File: config.mk
export PLATFORM = ihp-sg13g2
export DESIGN_NAME = filter_rule_table
export DESIGN_NICKNAME = d
export VERILOG_FILES = /design/src/rtl/filter_rule_table.sv
export SDC_FILE = /design/constraint.sdc
export NUM_CORES = 2
export LEC_CHECK = 0
export BUFFER_PORTS_ARGS = -buffer_cell sg13g2_buf_1
export CAP_MARGIN = 25
export CELL_PAD_IN_SITES_DETAIL_PLACEMENT = 1
export CELL_PAD_IN_SITES_GLOBAL_PLACEMENT = 1
export CORE_MARGIN = 20
export CORE_UTILIZATION = 45
export DETAILED_ROUTE_END_ITERATION = 16
export GPL_TIMING_DRIVEN = 1
export HOLD_SLACK_MARGIN = 0.12
export PLACE_DENSITY = 0.74
export REMOVE_ABC_BUFFERS = 1
export SLEW_MARGIN = 30
export SYNTH_ARGS = -nofsm -noshare
export SYNTH_HDL_FRONTEND = slang
export SYNTH_SLANG_ARGS = --single-unit
export TNS_END_PERCENT = 100
File: constraint.sdc
create_clock -name clk -period 1.6 [get_ports clk]
set_clock_uncertainty 0.05 [all_clocks]
set_input_delay 0.24 -clock clk [delete_from_list [all_inputs] [get_ports clk]]
set_output_delay 0.24 -clock clk [all_outputs]
set_load 0.05 [all_outputs]
File: src/rtl/filter_rule_table.sv
// filter_rule_table: AXI-Lite rule table with shadow/active registers and deferred atomic commit
module filter_rule_table #(
  parameter int NUM_RULES = 4,
  parameter int ADDR_W = 10
) (
  input  logic                    clk,
  input  logic                    rst_n,
  input  logic                    s_awvalid,
  output logic                    s_awready,
  input  logic [ADDR_W-1:0]       s_awaddr,
  input  logic                    s_wvalid,
  output logic                    s_wready,
  input  logic [31:0]             s_wdata,
  input  logic [3:0]              s_wstrb,
  output logic                    s_bvalid,
  input  logic                    s_bready,
  output logic [1:0]              s_bresp,
  input  logic                    s_arvalid,
  output logic                    s_arready,
  input  logic [ADDR_W-1:0]       s_araddr,
  output logic                    s_rvalid,
  input  logic                    s_rready,
  output logic [31:0]             s_rdata,
  output logic [1:0]              s_rresp,
  input  logic                    pkt_busy,
  output logic [48*NUM_RULES-1:0] rule_mac,
  output logic [16*NUM_RULES-1:0] rule_ethertype,
  output logic [8*NUM_RULES-1:0]  rule_ip_proto,
  output logic [32*NUM_RULES-1:0] rule_ip_base,
  output logic [32*NUM_RULES-1:0] rule_ip_mask,
  output logic [16*NUM_RULES-1:0] rule_udp_port,
  output logic [NUM_RULES-1:0]    rule_en,
  output logic [7:0]              cfg_gen,
  output logic                    commit_done
);
  logic [47:0] sh_mac [NUM_RULES], a_mac [NUM_RULES];
  logic [15:0] sh_eth [NUM_RULES], a_eth [NUM_RULES];
  logic [7:0]  sh_proto [NUM_RULES], a_proto [NUM_RULES];
  logic [31:0] sh_base [NUM_RULES], a_base [NUM_RULES];
  logic [31:0] sh_mask [NUM_RULES], a_mask [NUM_RULES];
  logic [15:0] sh_udp [NUM_RULES], a_udp [NUM_RULES];
  logic        sh_en [NUM_RULES], a_en [NUM_RULES];
  logic [31:0] shw [NUM_RULES][8];
  logic [31:0] w_cur, w_val, r_val;
  logic        w_ok, r_ok, wr, rd, cp, commit, unused;
  assign wr = s_awvalid & s_wvalid & !s_bvalid;
  assign rd = s_arvalid & !s_rvalid;
  assign s_awready = wr;
  assign s_wready = wr;
  assign s_arready = !s_rvalid;
  assign commit = cp & !pkt_busy;
  assign unused = ^{s_awaddr[1:0], s_araddr[1:0]};
  always_comb begin
    w_cur = '0;
    w_val = '0;
    w_ok = s_awaddr[9] && s_awaddr[4:2] == 3'd0;
    r_ok = s_araddr[9] && s_araddr[4:2] <= 3'd2;
    r_val = !s_araddr[9] ? 32'hDEADBEEF :
            s_araddr[4:2] == 3'd0 ? 32'h0 :
            s_araddr[4:2] == 3'd1 ? {31'b0, cp} :
            s_araddr[4:2] == 3'd2 ? {24'b0, cfg_gen} : 32'hDEADBEEF;
    for (int r = 0; r < NUM_RULES; r++) begin
      shw[r][0] = sh_mac[r][31:0];
      shw[r][1] = {16'b0, sh_mac[r][47:32]};
      shw[r][2] = {16'b0, sh_eth[r]};
      shw[r][3] = {24'b0, sh_proto[r]};
      shw[r][4] = sh_base[r];
      shw[r][5] = sh_mask[r];
      shw[r][6] = {16'b0, sh_udp[r]};
      shw[r][7] = {31'b0, sh_en[r]};
      if (!s_awaddr[9] && s_awaddr[8:5] == 4'(r)) begin
        w_cur = shw[r][s_awaddr[4:2]];
        w_ok = 1'b1;
      end
      if (!s_araddr[9] && s_araddr[8:5] == 4'(r)) begin
        r_val = shw[r][s_araddr[4:2]];
        r_ok = 1'b1;
      end
    end
    for (int b = 0; b < 4; b++) w_val[8*b+:8] = s_wstrb[b] ? s_wdata[8*b+:8] : w_cur[8*b+:8];
  end
  always_ff @(posedge clk) begin
    if (!rst_n) begin
      for (int r = 0; r < NUM_RULES; r++) begin
        sh_mac[r] <= 48'hCAFE_DEADBEEF;
        a_mac[r] <= 48'hCAFE_DEADBEEF;
        sh_eth[r] <= 16'h0800;
        a_eth[r] <= 16'h0800;
        sh_proto[r] <= 8'h11;
        a_proto[r] <= 8'h11;
        sh_base[r] <= 32'h0A000100;
        a_base[r] <= 32'h0A000100;
        sh_mask[r] <= 32'hFFFFFFFC;
        a_mask[r] <= 32'hFFFFFFFC;
        sh_udp[r] <= 16'd25565;
        a_udp[r] <= 16'd25565;
        sh_en[r] <= r == 0;
        a_en[r] <= r == 0;
      end
      cp <= 1'b0;
      cfg_gen <= '0;
      commit_done <= 1'b0;
      s_bvalid <= 1'b0;
      s_bresp <= '0;
      s_rvalid <= 1'b0;
      s_rdata <= '0;
      s_rresp <= '0;
    end else begin
      s_bvalid <= wr | (s_bvalid & !s_bready);
      if (wr) s_bresp <= w_ok ? 2'b00 : 2'b10;
      s_rvalid <= rd | (s_rvalid & !s_rready);
      if (rd) begin
        s_rdata <= r_val;
        s_rresp <= r_ok ? 2'b00 : 2'b10;
      end
      commit_done <= commit;
      if (commit) begin
        a_mac <= sh_mac;
        a_eth <= sh_eth;
        a_proto <= sh_proto;
        a_base <= sh_base;
        a_mask <= sh_mask;
        a_udp <= sh_udp;
        a_en <= sh_en;
        cfg_gen <= cfg_gen + 8'd1;
      end
      cp <= (cp & !commit) | (wr & w_ok & s_awaddr[9] & s_wstrb[0] & s_wdata[0]);
      for (int r = 0; r < NUM_RULES; r++)
        if (wr && !s_awaddr[9] && s_awaddr[8:5] == 4'(r))
          case (s_awaddr[4:2])
            3'd0: sh_mac[r][31:0] <= w_val;
            3'd1: sh_mac[r][47:32] <= w_val[15:0];
            3'd2: sh_eth[r] <= w_val[15:0];
            3'd3: sh_proto[r] <= w_val[7:0];
            3'd4: sh_base[r] <= w_val;
            3'd5: sh_mask[r] <= w_val;
            3'd6: sh_udp[r] <= w_val[15:0];
            default: sh_en[r] <= w_val[0];
          endcase
    end
  end
  for (genvar i = 0; i < NUM_RULES; i++) begin : g_out
    assign rule_mac[48*i+:48] = a_mac[i];
    assign rule_ethertype[16*i+:16] = a_eth[i];
    assign rule_ip_proto[8*i+:8] = a_proto[i];
    assign rule_ip_base[32*i+:32] = a_base[i];
    assign rule_ip_mask[32*i+:32] = a_mask[i];
    assign rule_udp_port[16*i+:16] = a_udp[i];
    assign rule_en[i] = a_en[i];
  end
endmodule

==> flow_summary.json <==
{
  "place_ws_ns": -0.373,
  "ys_types": 42,
  "grt_usage": 0.166,
  "antenna_found_initial": 5,
  "synth_area_leaders": "dfrbpq_1, nand2_1, o21ai_1",
  "vias": 64600,
  "crit_fanout": 8,
  "cp.required_ns": 1.87,
  "hold_violations": 0,
  "area_delta_synth_final_pct": 27.8,
  "clk_pin_slew_ns": 0.03,
  "die_y_um": 560,
  "fp.dieW_um": 560,
  "grt_first_pass_wirelength_um": 578000,
  "crit-reg2reg-launch": "s_bvalid",
  "mappedNetlistArea_um2": 121000,
  "via_per_inst": 6.44,
  "hpwl_um": 334000,
  "post_drt_wl_per_cell_um": 41.6,
  "tightest_slew_ns": 0.406,
  "power.total_mw": 74.4,
  "cp_slowest_stage_delay_ns": 0.36,
  "critPathLaunch": "s_araddr[9]",
  "avgSynthCellArea_um2": 17.1,
  "outcome": "complete, but fails checks",
  "dieArea_um2": 313000,
  "nets": 10100,
  "irDropWorstVdd_v": 0.0216,
  "stdcell_area_um2": 155000,
  "clock_sinks": 1270,
  "cpMostUsedCell": "buf_8",
  "cp.arrival_ns": 1.91,
  "p_per_area_nw_per_um2": 479,
  "timing.fmax_ghz": 0.612,
  "drt_iter0_markers": 5010,
  "io_pins": 726,
  "end_kind": "flip-flop",
  "h-tree-depth": 5,
  "crit_chain": "dlygate4sd3_1 > buf_1 > buf_8 > nor3_2 > buf_2 > and2_1 > buf_8 > a221oi_1 > a21o_1 > o21ai_1 > and4_1",
  "ant_nets": 0,
  "synth_top_area_frac": 0.512,
  "gp_congestion": 0.557,
  "worstHoldStart": "s_wdata[6]",
  "cts_tree": "built",
  "drv_fanout": 1,
  "io_buffers": 719,
  "core_um2": 267000,
  "initial_core_util": 0.455,
  "fin_ws_ns": -0.0339,
  "grt-ovfl-total": 0,
  "period_share": 1.02,
  "violations": "fanout limit, setup timing",
  "min_period_ns": 1.63,
  "drc": 0,
  "synthesis.instances": 7121,
  "ys_seq_elements": 1270,
  "dr.pass1.iters": 6,
  "synth_seq_area_share": 0.512,
  "rsz0062_at_grt": "true",
  "slew_violations": 0,
  "maxCapViolCount": 0,
  "clock_path_buffers": 4,
  "cts_inserted_buffers": 208,
  "whs_ns": 0.239,
  "slowest_stage": "dlygate4sd3_1",
  "clock_latency_ns": 0.45,
  "ys.flop_type": "dfrbpq_1",
  "routed_wl_um": 417000,
  "final_cell_mix": "nand2_1, buf_1, tiehi, dfrbpq_1, o21ai_1",
  "grt_max_degree": 17,
  "row_count": 136,
  "place_area_um2": 144000,
  "critical_path_class": "in -> reg",
  "tap_cells": 0,
  "grt_pass1_vias": 64300,
  "relSlewSlack": 0.838,
  "start_kind": "input pin",
  "yosys_warnings": 1,
  "drive_gt1_frac": 0.113,
  "hp-class": "in -> reg",
  "p_leak_nw": 7060,
  "root_buffer": "buf_16",
  "yosysTopAreaCell": "dfrbpq_1",
  "layout_commonest_cell": "nand2_1",
  "finalSetupViolCount": 2
}
==> worst max-delay path: cells and delay by family <==
kind | cells | cell delay, ns
compound gates | 3 | 0.43
buf+inv | 5 | 0.81
simple gates | 3 | 0.42
==> stage by stage <==
stage | setup TNS (ns) | instances | util
global placement | -136.06 | 9758 | 0.540
global route | -7.52 | 10000 | 0.582
detailed placement | -170.37 | 9770 | 0.540
CTS | 0 | 10000 | 0.578
floorplan | -7634.59 | 7525 | -
finish | -0.0406 | 10000 | 0.582
==> power breakdown <==
group / switching (mW) / internal [mW]
clock: 10.3 / 19.0
combinational: 2.55 / 1.63
sequential: 0.0564 / 40.8
total: 12.9 / 61.4
==> sequential cells by signal, indices dropped and copies added, names as in the netlist, 128 cells and up <==
register and count:
rule_mac 192, rule_ip_mask 128, sh_base 128, sh_mac 192, sh_mask 128, rule_ip_base 128
==> layout make-up <==
cell class	instances	area, um^2
diodes	5	27.2
clock buffers	209	9480
clock inverters	1	7.26
fillers	17500	112000
inverters	13	92.5
multi-input cells	4970	48000
flip-flops and latches	1270	62200
tie cells	1272	9230
repair buffers	2294	26300
==> kinds of logic after synthesis <==
| family | synth area share |
|---|---|
| compound gates | 0.147 |
| other cells | 0.000120 |
| flops | 0.512 |
| xor+xnor | 0.000956 |
| buf+inv | 0.0948 |
| mux | 0.0636 |
| simple gates | 0.181 |
==> per-layer routing <==
metal / wire, um / share of wire / GRT usage / vias to the layer above
Metal5: 685 / 0.0016 / 0.000204 / -
Metal4: 28600 / 0.069 / 0.0157 / 76
Metal3: 188000 / 0.45 / 0.269 / 2969
Metal2: 200000 / 0.48 / 0.390 / 31200
Metal1: - / - / - / 30300
==> what timing repair did <==
action	4_1_cts	5_1_grt
gates cloned	0	0
endpoints found under the setup margin	149	332
pin swaps	3	22
hold buffers	29	0
endpoints found under the hold margin	127	0
gates resized for setup	8	133
setup buffers	4	18
==> Yosys cell counts, drive strengths merged, types with 36 or more instances <==
cell type / n
mux4: 55
nand2: 1604
buf: 866
or2: 36
dfrbpq: 1270
a221oi: 118
a21oi: 638
nand2b: 99
nor2: 315
nand3: 568
and2: 63
a22oi: 387
o21ai: 659
mux2: 310
==> final timing paths <==
kind	endpoint	slack, ns	depth (start not counted)
max	s_rdata[29]	-0.03	11
min	sh_proto[14]	0.24	5
max reg2reg	sh_mac[161]	0.01	10
min reg2reg	rule_ip_proto[19]	0.24	2
No activity file was read; power rests on OpenSTA's default activity.
